**src/rtl/mem_arbiter.sv**
```systemverilog
// Round-robin arbiter sharing one main-memory port between the instruction and data caches.
// One transaction in flight; all outputs registered.
module mem_arbiter #(
    parameter int unsigned ADDR_WIDTH = 20,
    parameter int unsigned LINE_WIDTH = 128
) (
    input  logic                  clk_i,
    input  logic                  rsn_i,
    input  logic                  ic_rqst_i,
    input  logic [ADDR_WIDTH-1:0] ic_addr_i,
    output logic                  ic_data_ready_o,
    output logic [ADDR_WIDTH-1:0] ic_addr_o,
    output logic [LINE_WIDTH-1:0] ic_data_o,
    input  logic                  dc_rqst_i,
    input  logic                  dc_write_i,
    input  logic [ADDR_WIDTH-1:0] dc_addr_i,
    input  logic [LINE_WIDTH-1:0] dc_data_i,
    output logic                  dc_data_ready_o,
    output logic [ADDR_WIDTH-1:0] dc_addr_o,
    output logic [LINE_WIDTH-1:0] dc_data_o,
    output logic                  mem_rqst_o,
    output logic                  mem_write_o,
    output logic [ADDR_WIDTH-1:0] mem_addr_o,
    output logic [LINE_WIDTH-1:0] mem_data_o,
    input  logic                  mem_data_ready_i,
    input  logic [LINE_WIDTH-1:0] mem_data_i,
    output logic                  arb_busy_o
);

    typedef enum logic [1:0] {
        IDLE = 2'd0,
        BUSY = 2'd1,
        RESP = 2'd2
    } state_e;

    localparam logic OWN_IC = 1'b0;
    localparam logic OWN_DC = 1'b1;

    state_e                state_q, state_d;
    logic                  owner_q, owner_d;
    logic                  last_q, last_d;
    logic                  busy_q, busy_d;
    logic                  mem_rqst_q, mem_rqst_d;
    logic                  mem_write_q, mem_write_d;
    logic [ADDR_WIDTH-1:0] mem_addr_q, mem_addr_d;
    logic [LINE_WIDTH-1:0] mem_data_q, mem_data_d;
    logic                  ic_ready_q, ic_ready_d;
    logic [ADDR_WIDTH-1:0] ic_addr_q, ic_addr_d;
    logic [LINE_WIDTH-1:0] ic_data_q, ic_data_d;
    logic                  dc_ready_q, dc_ready_d;
    logic [ADDR_WIDTH-1:0] dc_addr_q, dc_addr_d;
    logic [LINE_WIDTH-1:0] dc_data_q, dc_data_d;
    logic                  grant_ic_c, grant_dc_c;

    // Next-state, grant and capture logic
    always_comb begin
        state_d     = state_q;
        owner_d     = owner_q;
        last_d      = last_q;
        mem_rqst_d  = mem_rqst_q;
        mem_write_d = mem_write_q;
        mem_addr_d  = mem_addr_q;
        mem_data_d  = mem_data_q;
        ic_ready_d  = 1'b0;
        ic_addr_d   = ic_addr_q;
        ic_data_d   = ic_data_q;
        dc_ready_d  = 1'b0;
        dc_addr_d   = dc_addr_q;
        dc_data_d   = dc_data_q;

        // On a tie the requester that did not win last time is served
        grant_ic_c = ic_rqst_i && (!dc_rqst_i || (last_q == OWN_DC));
        grant_dc_c = dc_rqst_i && (!ic_rqst_i || (last_q == OWN_IC));

        unique case (state_q)
            IDLE: begin
                if (grant_ic_c) begin
                    state_d     = BUSY;
                    owner_d     = OWN_IC;
                    last_d      = OWN_IC;
                    mem_rqst_d  = 1'b1;
                    mem_write_d = 1'b0;
                    mem_addr_d  = ic_addr_i;
                    mem_data_d  = '0;
                end else if (grant_dc_c) begin
                    state_d     = BUSY;
                    owner_d     = OWN_DC;
                    last_d      = OWN_DC;
                    mem_rqst_d  = 1'b1;
                    mem_write_d = dc_write_i;
                    mem_addr_d  = dc_addr_i;
                    mem_data_d  = dc_write_i ? dc_data_i : '0;
                end
            end
            BUSY: begin
                if (mem_data_ready_i) begin
                    state_d     = RESP;
                    mem_rqst_d  = 1'b0;
                    mem_write_d = 1'b0;
                    mem_addr_d  = '0;
                    mem_data_d  = '0;
                    if (owner_q == OWN_IC) begin
                        ic_ready_d = 1'b1;
                        ic_addr_d  = mem_addr_q;
                        ic_data_d  = mem_data_i;
                    end else begin
                        dc_ready_d = 1'b1;
                        dc_addr_d  = mem_addr_q;
                        dc_data_d  = mem_data_i;
                    end
                end
            end
            RESP:    state_d = IDLE;
            default: state_d = IDLE;
        endcase

        busy_d = (state_d != IDLE);
    end

    // State and output registers
    always_ff @(posedge clk_i or negedge rsn_i) begin
        if (!rsn_i) begin
            state_q     <= IDLE;
            owner_q     <= OWN_IC;
            last_q      <= OWN_DC;
            busy_q      <= 1'b0;
            mem_rqst_q  <= 1'b0;
            mem_write_q <= 1'b0;
            mem_addr_q  <= '0;
            mem_data_q  <= '0;
            ic_ready_q  <= 1'b0;
            ic_addr_q   <= '0;
            ic_data_q   <= '0;
            dc_ready_q  <= 1'b0;
            dc_addr_q   <= '0;
            dc_data_q   <= '0;
        end else begin
            state_q     <= state_d;
            owner_q     <= owner_d;
            last_q      <= last_d;
            busy_q      <= busy_d;
            mem_rqst_q  <= mem_rqst_d;
            mem_write_q <= mem_write_d;
            mem_addr_q  <= mem_addr_d;
            mem_data_q  <= mem_data_d;
            ic_ready_q  <= ic_ready_d;
            ic_addr_q   <= ic_addr_d;
            ic_data_q   <= ic_data_d;
            dc_ready_q  <= dc_ready_d;
            dc_addr_q   <= dc_addr_d;
            dc_data_q   <= dc_data_d;
        end
    end

    assign ic_data_ready_o = ic_ready_q;
    assign ic_addr_o       = ic_addr_q;
    assign ic_data_o       = ic_data_q;
    assign dc_data_ready_o = dc_ready_q;
    assign dc_addr_o       = dc_addr_q;
    assign dc_data_o       = dc_data_q;
    assign mem_rqst_o      = mem_rqst_q;
    assign mem_write_o     = mem_write_q;
    assign mem_addr_o      = mem_addr_q;
    assign mem_data_o      = mem_data_q;
    assign arb_busy_o      = busy_q;

endmodule

```
**config.mk**
```make
export PLATFORM = ihp-sg13g2
export DESIGN_NAME = mem_arbiter
export DESIGN_NICKNAME = d
export VERILOG_FILES = /design/src/rtl/mem_arbiter.sv
export SDC_FILE = /design/constraint.sdc
export NUM_CORES = 1
export LEC_CHECK = 0
export ABC_AREA = 1
export BUFFER_PORTS_ARGS = -buffer_cell sg13g2_buf_2
export CORE_MARGIN = 20
export CORE_UTILIZATION = 47
export CTS_BUF_LIST = sg13g2_buf_8
export CTS_CLUSTER_SIZE = 6
export DETAILED_ROUTE_END_ITERATION = 8
export GPL_TIMING_DRIVEN = 1
export PLACE_DENSITY = 0.8
export SKIP_CTS_REPAIR_TIMING = 1
export SKIP_LAST_GASP = 1
export SYNTH_ARGS = -nofsm -noshare
export SYNTH_HDL_FRONTEND = slang
export SYNTH_SLANG_ARGS = --single-unit
```
**constraint.sdc**
```tcl
create_clock -name clk_i -period 0.9 [get_ports clk_i]
set_clock_uncertainty 0.1 [all_clocks]
set_input_delay 0.135 -clock clk_i [delete_from_list [all_inputs] [get_ports clk_i]]
set_output_delay 0.135 -clock clk_i [all_outputs]
set_load 0.02 [all_outputs]
```
==> impl_metrics.csv, run 1 <==
group,metric,value,unit
place,portBuffers,750,
synth,synth_seq_area_share,62.4,%
place,post-dp-hpwl,84700,um
floorplan,rows,72,
floorplan,die_h,315,um
pwr,finalPower,87100,uW
min_path,min_from,"mem_data_i[48]",
worst_setup_path,path_class,"reg2reg",
final_layout,register_area,22200,sq um
floorplan,tap_cells,0,
pwr,power_switching,27700,uW
timing,fin_ws,-0.492,ns
timing,fin_crit,1.39,ns
place,place_area,45700,sq um
grt,antenna_found_initial,0,
routing,wl_per_cell,42.3,um
worst_setup_path,worstPathArrival,1.52,ns
grt,grt_overflow_total,0,
final_layout,final_area,57300,sq um
routing,routed_via_density,6.87,
worst_setup_path,r2r-end,"mem_data_o[56]$_DFFE_PN0P_",
clock_network,numClockSinks,453,
synth,netlist.area_leader.share,62.4,%
synth,synth.most_common_cell,"nand2_1",
grt,grt_max_degree,17,
final_layout,nFillCells,2248,
routing,routed_wl,150000,um
run_status,violations,"negative hold slack, max-fanout violations, negative setup slack",
clock_network,cts_tree,"done",
synth,ys_top_cells_by_count,"nand2_1 (651), dfrbpq_1 (453), o21ai_1 (299)",
worst_setup_path,crit_start,"state_q[1]$_DFF_PN0_",
synth,ys_seq_elements,453,
final_layout,multiInputGateArea,10700,sq um
grt,grt_busiest_layer,"Metal2",
timing,fin_crit_sh,155,%
pwr,vdd_drop_max,40.0,mV
timing,holdWs,-0.0923,ns
grt,grt_util_metal3,22.4,%
routing,drc,0,
timing,fin_tns_setup,-166.65,ns
timing,rsz0062_at_grt,"yes",
worst_setup_path,crit_required,1.03,ns
clock_network,clk_path_buf_depth,3,
pwr,p_int,59400,uW
timing,maxSlewHeadroom,88.6,%
grt,gr-usage-metal4,0.783,%
timing,worstMarginPinSlew,0.287,ns
grt,grt_pass1_wl,148000,um
timing,setup_viol,764,
clock_network,clk_latency,0.35,ns
clock_network,cts-buffers-inserted,93,
job,drv_cap,0,
synth,syn_avg_cell_area,16.7,sq um
worst_setup_path,max_stage_delay,0.21,ns
clock_network,path_clk_slew,0.03,ns
clock_network,cts_max_level,4,
synth,netlist_area,35600,sq um
synth,syn_inst,2130,
worst_setup_path,start_kind,"flip-flop",
worst_setup_path,ff2ff_setup_slack,-0.49,ns
floorplan,ios,751,
synth,synth_area_leaders,"dfrbpq_1 (62%), nand2_1 (13%), o21ai_1 (7.6%), inv_1 (4.3%), nand3_1 (3.9%)",
pwr,powerDensity,1520,nW/um^2
pwr,pwr-share-clk,16.3,%
routing,drtAntennaViolNets,0,
timing,hold_violations,2,
pwr,leakage,1.85,uW
synth,synth_nets,2432,
clock_network,cts_root_buffer,"buf_8",
worst_setup_path,crit_family,"simple AND/OR/NAND/NOR gates",
worst_setup_path,path_buf_inv,5,
floorplan,coreArea,74700,sq um
routing,vias,24400,
routing,dr.pass1.iters,5,
synth,yosys.area.top_type,"dfrbpq_1",
worst_setup_path,worstReg2RegStart,"state_q[1]$_DFF_PN0_",
run_status,status,"finished with violations",
place,place_ws,-0.661,ns
timing,drv_fanout,1,
min_path,holdPathStages,3,
grt,grtUsageTotal,13.0,%
pwr,comb_power_share,35.2,%
worst_setup_path,crit_path_max_fanout,8,
pwr,power_frac_seq,48.5,%
place,place.gp.congestion,0.661,
worst_setup_path,endpoint_kind,"flip-flop",
worst_setup_path,worstPathCellList,"inv_2, nand2_2, buf_2, nand2_2, buf_8, buf_4, buf_4, nor3_1, nand2_1, nand2_1",
pwr,netSwitchingFraction,31.8,%
min_path,holdPathEnd,"ic_data_o[48]$_DFFE_PN0P_",
grt,grt_pass1_vias,19300,
timing,fmax,0.719,GHz
final_layout,insertedDiodeCount,0,
floorplan,die_area,99300,sq um
min_path,hp-class,"in2reg",
floorplan,start_util,47.6,%
final_layout,post_route_cells_drive_above_1_share,37.0,%
final_layout,nets,3855,
synth,yosysWarnings,1,
worst_setup_path,r2r_cells,10,
worst_setup_path,path_depth,10,
final_layout,area_growth,61.1,%
synth,synth_ff_type,"dfrbpq_1",
floorplan,die_w,315,um
worst_setup_path,slowest_stage,"nor3_1",
synth,synth_cell_type_count,19,
grt,metal2_usage,29.3,%
routing,drt_iter0_markers,2745,
timing,drv_slew,0,
power groups by stage:
stage,Clock [uW],Sequential (uW),Combinational (uW)
floorplan,0,44600,7410
global placement,0,41300,21600
detailed placement,0,41500,22200
CTS,13400,41400,22400
global route,14700,42600,31800
finish,14200,42300,30600
area by class of cell:
cell class / instances / area share [%]
Inverter: 282 / 2.69
Timing Repair Buffer: 1476 / 35.8
Clock buffer: 98 / 4.03
Sequential cell: 453 / 38.7
Multi-Input combinational cell: 1247 / 18.7
state kept, by name (all words and copies together) (netlist names):
register,flops
dc_data_o,128
ic_data_o,128
mem_data_o,128
dc_addr_o,20
ic_addr_o,20
mem_addr_o,20
state_q,2
arb_busy_o,1
dc_data_ready_o,1
ic_data_ready_o,1
last_q,1
mem_rqst_o,1
mem_write_o,1
owner_q,1
worst max path at each step:
| stage | end | slack, ns |
|---|---|---|
| CTS | mem_data_o[77]$_DFFE_PN0P_ | -0.64 |
| global placement | ic_data_o[12]$_DFFE_PN0P_ | -0.37 |
| floorplan | dc_addr_o[0]$_DFFE_PN0P_ | -0.13 |
| global route | mem_data_o[56]$_DFFE_PN0P_ | -0.62 |
| detailed placement | mem_data_o[78]$_DFFE_PN0P_ | -0.66 |
| finish | mem_data_o[56]$_DFFE_PN0P_ | -0.49 |
worst min-delay path, stage by stage:
cell	delay, ns
buf_2	0.06
inv_1	0.06
o21ai_1	0.06
per-stage QoR:
stage / instances / utilization [%]
6_report: 3556 / 76.7
5_1_grt: 3556 / 76.7
4_1_cts: 3233 / 64.3
3_5_place_dp: 3135 / 61.2
3_3_place_gp: 3128 / 61.1
2_1_floorplan: 2130 / -
cell families after synthesis:
group	share of synthesized area (%)
and+or+nand+nor	20.8
DFF	62.4
AOI/OAI and AO/OA	7.72
buffers and inverters	9.12
cell usage in the layout, fill, tap and decap left out, types with 86 or more instances in the layout:
cell / netlist / layout
nand2_2: 5 / 86
inv_1: 280 / 280
buf_1: 35 / 103
buf_8: 6 / 226
o21ai_1: 299 / 299
dlygate4sd3_1: 0 / 292
dfrbpq_1: 453 / 451
nand2_1: 651 / 570
nor3_1: 128 / 88
buf_2: 45 / 807
nand3_1: 151 / 151
per-layer routing:
metal	routed length, um	up-vias
Metal2	68600	11900
Metal5	1240	-
Metal1	-	9966
Metal4	20800	109
Metal3	59700	2452
(Power assumes the default switching activity.)
==> inputs of run 2 (changes only) <==
--- a/config.mk
+++ b/config.mk
@@ -12,7 +12,7 @@
 export CTS_BUF_LIST = sg13g2_buf_8
 export CTS_CLUSTER_SIZE = 6
 export DETAILED_ROUTE_END_ITERATION = 8
-export GPL_TIMING_DRIVEN = 1
+export GPL_TIMING_DRIVEN = 0
 export PLACE_DENSITY = 0.8
 export SKIP_CTS_REPAIR_TIMING = 1
 export SKIP_LAST_GASP = 1
==> run 2 against run 1 <==
Against the previous run:
- the flow still finishes with violations (negative hold slack, max-fanout violations, negative setup slack)
- largest power group unchanged
- power decreased by 3.3%
- cell count decreased by 0.93%
- first-iteration DRC count decreased by 9.8%
- critical path depth unchanged
- worst setup slack got worse by 0.12 ns
==> impl_metrics.csv, run 2 (synthesized netlist as in run 1, its figures left out) <==
group,metric,value,unit
run_status,status,"finished with violations",
run_status,violations,"negative hold slack, max-fanout violations, negative setup slack",
timing,maxSlewHeadroom,88.8,%
routing,routed_wl,144000,um
floorplan,start_util,47.6,%
timing,setup_viol,965,
worst_setup_path,crit_path_max_fanout,8,
floorplan,die_area,99300,sq um
routing,drc,0,
floorplan,coreArea,74700,sq um
worst_setup_path,crit_family,"buffers and inverters",
worst_setup_path,path_class,"in2reg",
timing,fin_crit_sh,168,%
timing,fin_crit,1.51,ns
final_layout,area_growth,54.1,%
pwr,powerDensity,1540,nW/um^2
final_layout,post_route_cells_drive_above_1_share,33.2,%
worst_setup_path,r2r_cells,10,
pwr,pwr-share-clk,16.5,%
pwr,netSwitchingFraction,31.6,%
place,placedCellCount,3107,
routing,dr.pass1.iters,5,
pwr,vdd_drop_max,49.8,mV
min_path,holdPathStages,3,
min_path,hp-class,"in2reg",
pwr,comb_power_share,34.1,%
final_layout,final_common_cell,"buf_2",
final_layout,nets,3821,
grt,grtUsageTotal,14.3,%
timing,hold_violations,3,
floorplan,die_h,315,um
floorplan,die_w,315,um
worst_setup_path,slowest_stage,"dlygate4sd3_1",
floorplan,tap_cells,0,
worst_setup_path,path_depth,10,
clock_network,path_clk_slew,0.03,ns
final_layout,final_cell_mix,"buf_2 (815), nand2_1 (587), dfrbpq_1 (450)",
grt,grt_overflow_total,0,
clock_network,clk_latency,0.34,ns
pwr,power_frac_seq,49.4,%
place,place.gp.congestion,0.667,
pwr,leakage,1.88,uW
place,portBuffers,750,
grt,grt_pass1_vias,19700,
place,post-dp-hpwl,93800,um
floorplan,rows,72,
floorplan,ios,751,
clock_network,cts_max_level,4,
timing,drv_fanout,1,
timing,rsz0062_at_grt,"yes",
worst_setup_path,worstPathCellList,"buf_2, dlygate4sd3_1, nor2b_2, buf_2, inv_4, buf_1, buf_1, buf_1, nand3_1, nand2_1",
worst_setup_path,cpMostUsedCell,"buf_1",
routing,routed_via_density,6.71,
worst_setup_path,start_kind,"input pin",
grt,antenna_found_initial,0,
routing,vias,23600,
worst_setup_path,worstPathArrival,1.63,ns
worst_setup_path,max_stage_delay,0.40,ns
pwr,p_int,57600,uW
timing,holdWs,-0.0901,ns
pwr,power_switching,26600,uW
clock_network,cts_tree,"done",
final_layout,insertedDiodeCount,0,
clock_network,clk_path_buf_depth,3,
timing,fin_ws,-0.612,ns
timing,fmax,0.661,GHz
clock_network,cts-buffers-inserted,93,
routing,drt_iter0_markers,2476,
clock_network,cts_root_buffer,"buf_8",
final_layout,layout.cells.non_filler,3523,
routing,wl_per_cell,40.9,um
worst_setup_path,endpoint_kind,"flip-flop",
grt,grt_max_degree,17,
grt,grt_pass1_wl,160000,um
routing,drtAntennaViolNets,0,
worst_setup_path,crit_required,1.02,ns
timing,worstMarginPinSlew,0.281,ns
worst_setup_path,path_buf_inv,7,
clock_network,numClockSinks,453,
job,drv_cap,0,
timing,drv_slew,0,
-- run 2: final timing paths --
check                                               to  slack [ns]                      from
hold reg to reg               dc_addr_o[1]$_DFFE_PN0P_        0.19  dc_addr_o[1]$_DFFE_PN0P_
setup / recovery           mem_data_o[124]$_DFFE_PN0P_       -0.61          mem_data_ready_i
hold / removal               dc_data_o[97]$_DFFE_PN0P_       -0.09            mem_data_i[97]
min in group asynchronous    mem_addr_o[6]$_DFFE_PN0P_        0.26                     rsn_i
max in group asynchronous    dc_data_o[35]$_DFFE_PN0P_       -0.43                     rsn_i
setup reg to reg           mem_data_o[124]$_DFFE_PN0P_       -0.58      state_q[1]$_DFF_PN0_
-- run 2: power groups by stage --
stage	clock [uW]	sequential, uW	combinational, uW
floorplan	0	44600	7410
global placement	0	41300	21700
detailed placement	0	41100	23100
CTS	13400	40900	23200
global route	14400	41900	29900
finish	13900	41600	28700
-- run 2: routing by layer --
layer / wire (um) / part of all wire [%] / track usage [%]
Metal5: 877 / 0.61 / 0.190
Metal4: 17800 / 12 / 0.718
Metal3: 60200 / 42 / 24.2
Metal2: 65000 / 45 / 32.8
-- run 2: tightest hold or removal path: stages --
cell	delay (ns)
buf_2	0.06
inv_1	0.06
o21ai_1	0.06
-- run 2: final cells by class --
cell class                 count  area (sq um)
sequential                   453         22200
inverter                     282          1540
timing repair buffer        1295         15600
clock inverter                 2          12.7
buffer                       147          2690
fill                        2682         19900
multi-input combinational   1247         10500
clock buffer                  97          2290
-- run 2: stage by stage --
stage,util (%),worst slack (ns),cell area (sq um),setup TNS [ns],power (uW)
6_report,73.4,-0.612,54800,-250.14,84200
5_1_grt,73.4,-0.632,54800,-309.89,86300
4_1_cts,62.7,-1.33,46900,-498.13,77500
3_5_place_dp,59.6,-1.31,44600,-649.29,64100
3_3_place_gp,57.4,-5.06,42900,-2253.36,63000
2_1_floorplan,-,-0.128,36100,-47.21,52000
==> inputs of run 3 (changes only) <==
--- a/config.mk
+++ b/config.mk
@@ -15,7 +15,6 @@
 export GPL_TIMING_DRIVEN = 0
 export PLACE_DENSITY = 0.8
 export SKIP_CTS_REPAIR_TIMING = 1
-export SKIP_LAST_GASP = 1
 export SYNTH_ARGS = -nofsm -noshare
 export SYNTH_HDL_FRONTEND = slang
 export SYNTH_SLANG_ARGS = --single-unit
==> run 3 against run 2 <==
Against the previous run:
- register-to-register slack improved by 0.04 ns
- non-clock buffer count unchanged
- cell count unchanged
- critical path depth increased by 1
- the run still ends with negative hold slack, max-fanout violations, negative setup slack unresolved
- core utilization increased by 0.34 points
- cell area increased by 0.47%
- clock power about the same
- critical path type is now reg2reg
- power increased by 0.33%
- hold slack improved by 0.014 ns
- largest power group unchanged
- via count about the same
- largest cell class unchanged
- fmax increased by 5.3%
==> impl_metrics.csv, run 3 (synthesized netlist as in run 1, its figures left out) <==
group,metric,value,unit
pwr,powerDensity,1530,nW/um^2
routing,dr.pass1.iters,5,
pwr,p_int,57800,uW
clock_network,cts_root_buffer,"buf_8",
run_status,status,"finished with violations",
worst_setup_path,endpoint_kind,"flip-flop",
timing,fin_ws,-0.536,ns
worst_setup_path,worstReg2RegStart,"state_q[1]$_DFF_PN0_",
worst_setup_path,path_class,"reg2reg",
routing,drc,0,
timing,holdWs,-0.0761,ns
floorplan,rows,72,
timing,rsz0062_at_grt,"yes",
routing,drtAntennaViolNets,0,
final_layout,post_route_cells_drive_above_1_share,34.1,%
floorplan,start_util,47.6,%
final_layout,final_common_cell,"buf_2",
timing,drv_fanout,1,
routing,drt_iter0_markers,2496,
place,place_area,44600,sq um
timing,hold_violations,4,
min_path,holdPathEnd,"ic_data_o[97]$_DFFE_PN0P_",
pwr,power_switching,26600,uW
grt,grt_pass1_wl,160000,um
final_layout,area_growth,54.8,%
clock_network,path_clk_slew,0.03,ns
timing,setup_viol,905,
place,portBuffers,750,
timing,fin_crit_sh,160,%
clock_network,clk_path_buf_depth,3,
worst_setup_path,r2r-end,"dc_data_o[85]$_DFFE_PN0P_",
floorplan,die_area,99300,sq um
worst_setup_path,crit_required,0.99,ns
final_layout,final_cell_mix,"buf_2 (824), nand2_1 (587), dfrbpq_1 (450)",
pwr,pwr-share-clk,16.4,%
timing,drv_slew,0,
clock_network,cts_max_level,4,
floorplan,ios,751,
pwr,finalPower,84500,uW
final_layout,insertedDiodeCount,0,
worst_setup_path,worstPathCellList,"inv_2, nand2_2, nor2b_2, nand2_2, buf_8, buf_16, buf_16, buf_16, buf_8, buf_8, o21ai_1",
job,drv_cap,0,
worst_setup_path,start_kind,"flip-flop",
floorplan,die_h,315,um
clock_network,cts_tree,"done",
place,post-dp-hpwl,93800,um
timing,fin_tns_setup,-228.67,ns
floorplan,die_w,315,um
worst_setup_path,crit_path_max_fanout,8,
min_path,hp-class,"in2reg",
worst_setup_path,slowest_stage,"dfrbpq_2",
place,place.gp.congestion,0.667,
worst_setup_path,worstPathArrival,1.53,ns
worst_setup_path,r2r_cells,11,
timing,maxSlewHeadroom,88.1,%
routing,wl_per_cell,41.0,um
clock_network,numClockSinks,453,
grt,grt_max_degree,17,
worst_setup_path,ff2ff_setup_slack,-0.54,ns
routing,routed_wl,144000,um
timing,fin_crit,1.44,ns
min_path,min_from,"mem_data_i[97]",
pwr,power_frac_seq,49.3,%
pwr,leakage,1.87,uW
clock_network,cts-buffers-inserted,93,
final_layout,final_area,55100,sq um
pwr,vdd_drop_max,77.0,mV
pwr,netSwitchingFraction,31.5,%
floorplan,tap_cells,0,
worst_setup_path,max_stage_delay,0.19,ns
final_layout,nets,3821,
final_layout,nFillCells,2637,
routing,routed_via_density,6.71,
grt,grt_pass1_vias,19700,
min_path,holdPathStages,3,
pwr,comb_power_share,34.3,%
clock_network,clk_latency,0.34,ns
routing,vias,23700,
grt,grtUsageTotal,14.3,%
worst_setup_path,path_buf_inv,7,
timing,worstMarginPinSlew,0.298,ns
timing,fmax,0.696,GHz
run_status,violations,"negative hold slack, max-fanout violations, negative setup slack",
worst_setup_path,crit_family,"buffers and inverters",
floorplan,coreArea,74700,sq um
grt,grt_overflow_total,0,
grt,antenna_found_initial,0,
==> run 3: changes by cell type in the layout (fill, tap and decap cells not counted), moves of 2 or more <==
cell and change:
buf_1 -29, buf_16 +2, buf_4 +15, buf_2 +9, buf_8 +3
==> run 3: area by class of cell <==
| cell class | count | area, sq um | area share [%] |
|---|---|---|---|
| clock buffer | 97 | 2290 | 4.15 |
| sequential | 453 | 22200 | 40.3 |
| timing repair buffer | 1295 | 15900 | 28.8 |
| clock inverter | 2 | 12.7 | 0.0231 |
| buffer | 147 | 2690 | 4.89 |
| multi-input combinational | 1247 | 10500 | 19.0 |
| inverter | 282 | 1540 | 2.80 |
==> run 3: per-stage QoR <==
step	worst slack, ns	std cells	util [%]	hold slack, ns
6_report	-0.536	3523	73.7	-0.0761
2_1_floorplan	-0.128	2130	-	0.119
4_1_cts	-1.33	3206	62.7	-0.182
3_5_place_dp	-1.31	3107	59.6	0.179
5_1_grt	-0.588	3523	73.7	-0.119
3_3_place_gp	-5.06	2880	57.4	0.176
==> run 3: metal layers <==
| layer | track usage (%) | vias up | wire [um] |
|---|---|---|---|
| Metal1 | - | 9903 | - |
| Metal5 | 0.190 | - | 977 |
| Metal3 | 24.2 | 2141 | 60400 |
| Metal4 | 0.718 | 67 | 17900 |
| Metal2 | 32.8 | 11500 | 65000 |
==> run 3: how the worst max path moves through the flow <==
stage                          from                    endpoint  slack, ns  cells after the start
3_5_place_dp   state_q[1]$_DFF_PN0_   dc_data_o[74]$_DFFE_PN0P_      -1.31                     12
4_1_cts        state_q[1]$_DFF_PN0_   dc_data_o[97]$_DFFE_PN0P_      -1.33                     12
6_report       state_q[1]$_DFF_PN0_   dc_data_o[85]$_DFFE_PN0P_      -0.54                     11
2_1_floorplan  state_q[1]$_DFF_PN0_    dc_addr_o[0]$_DFFE_PN0P_      -0.13                      8
3_3_place_gp                  rsn_i  ic_data_o[124]$_DFFE_PN0P_      -5.06                      1
5_1_grt        state_q[1]$_DFF_PN0_  dc_data_o[109]$_DFFE_PN0P_      -0.59                     11
==> run 3: power by group through the flow <==
| stage | Sequential [uW] | Clock [uW] | Combinational, uW |
|---|---|---|---|
| final | 41700 | 13900 | 28900 |
| after CTS | 40900 | 13400 | 23200 |
| after global routing | 42000 | 14400 | 30200 |
| after floorplan | 44600 | 0 | 7410 |
| after detailed placement | 41100 | 0 | 23100 |
| after global placement | 41300 | 0 | 21700 |
==> run 3: tightest hold or removal path, delay by kind of cell <==
family	cells	cell delay [ns]
compound gates	1	0.07
buf+inv	2	0.12
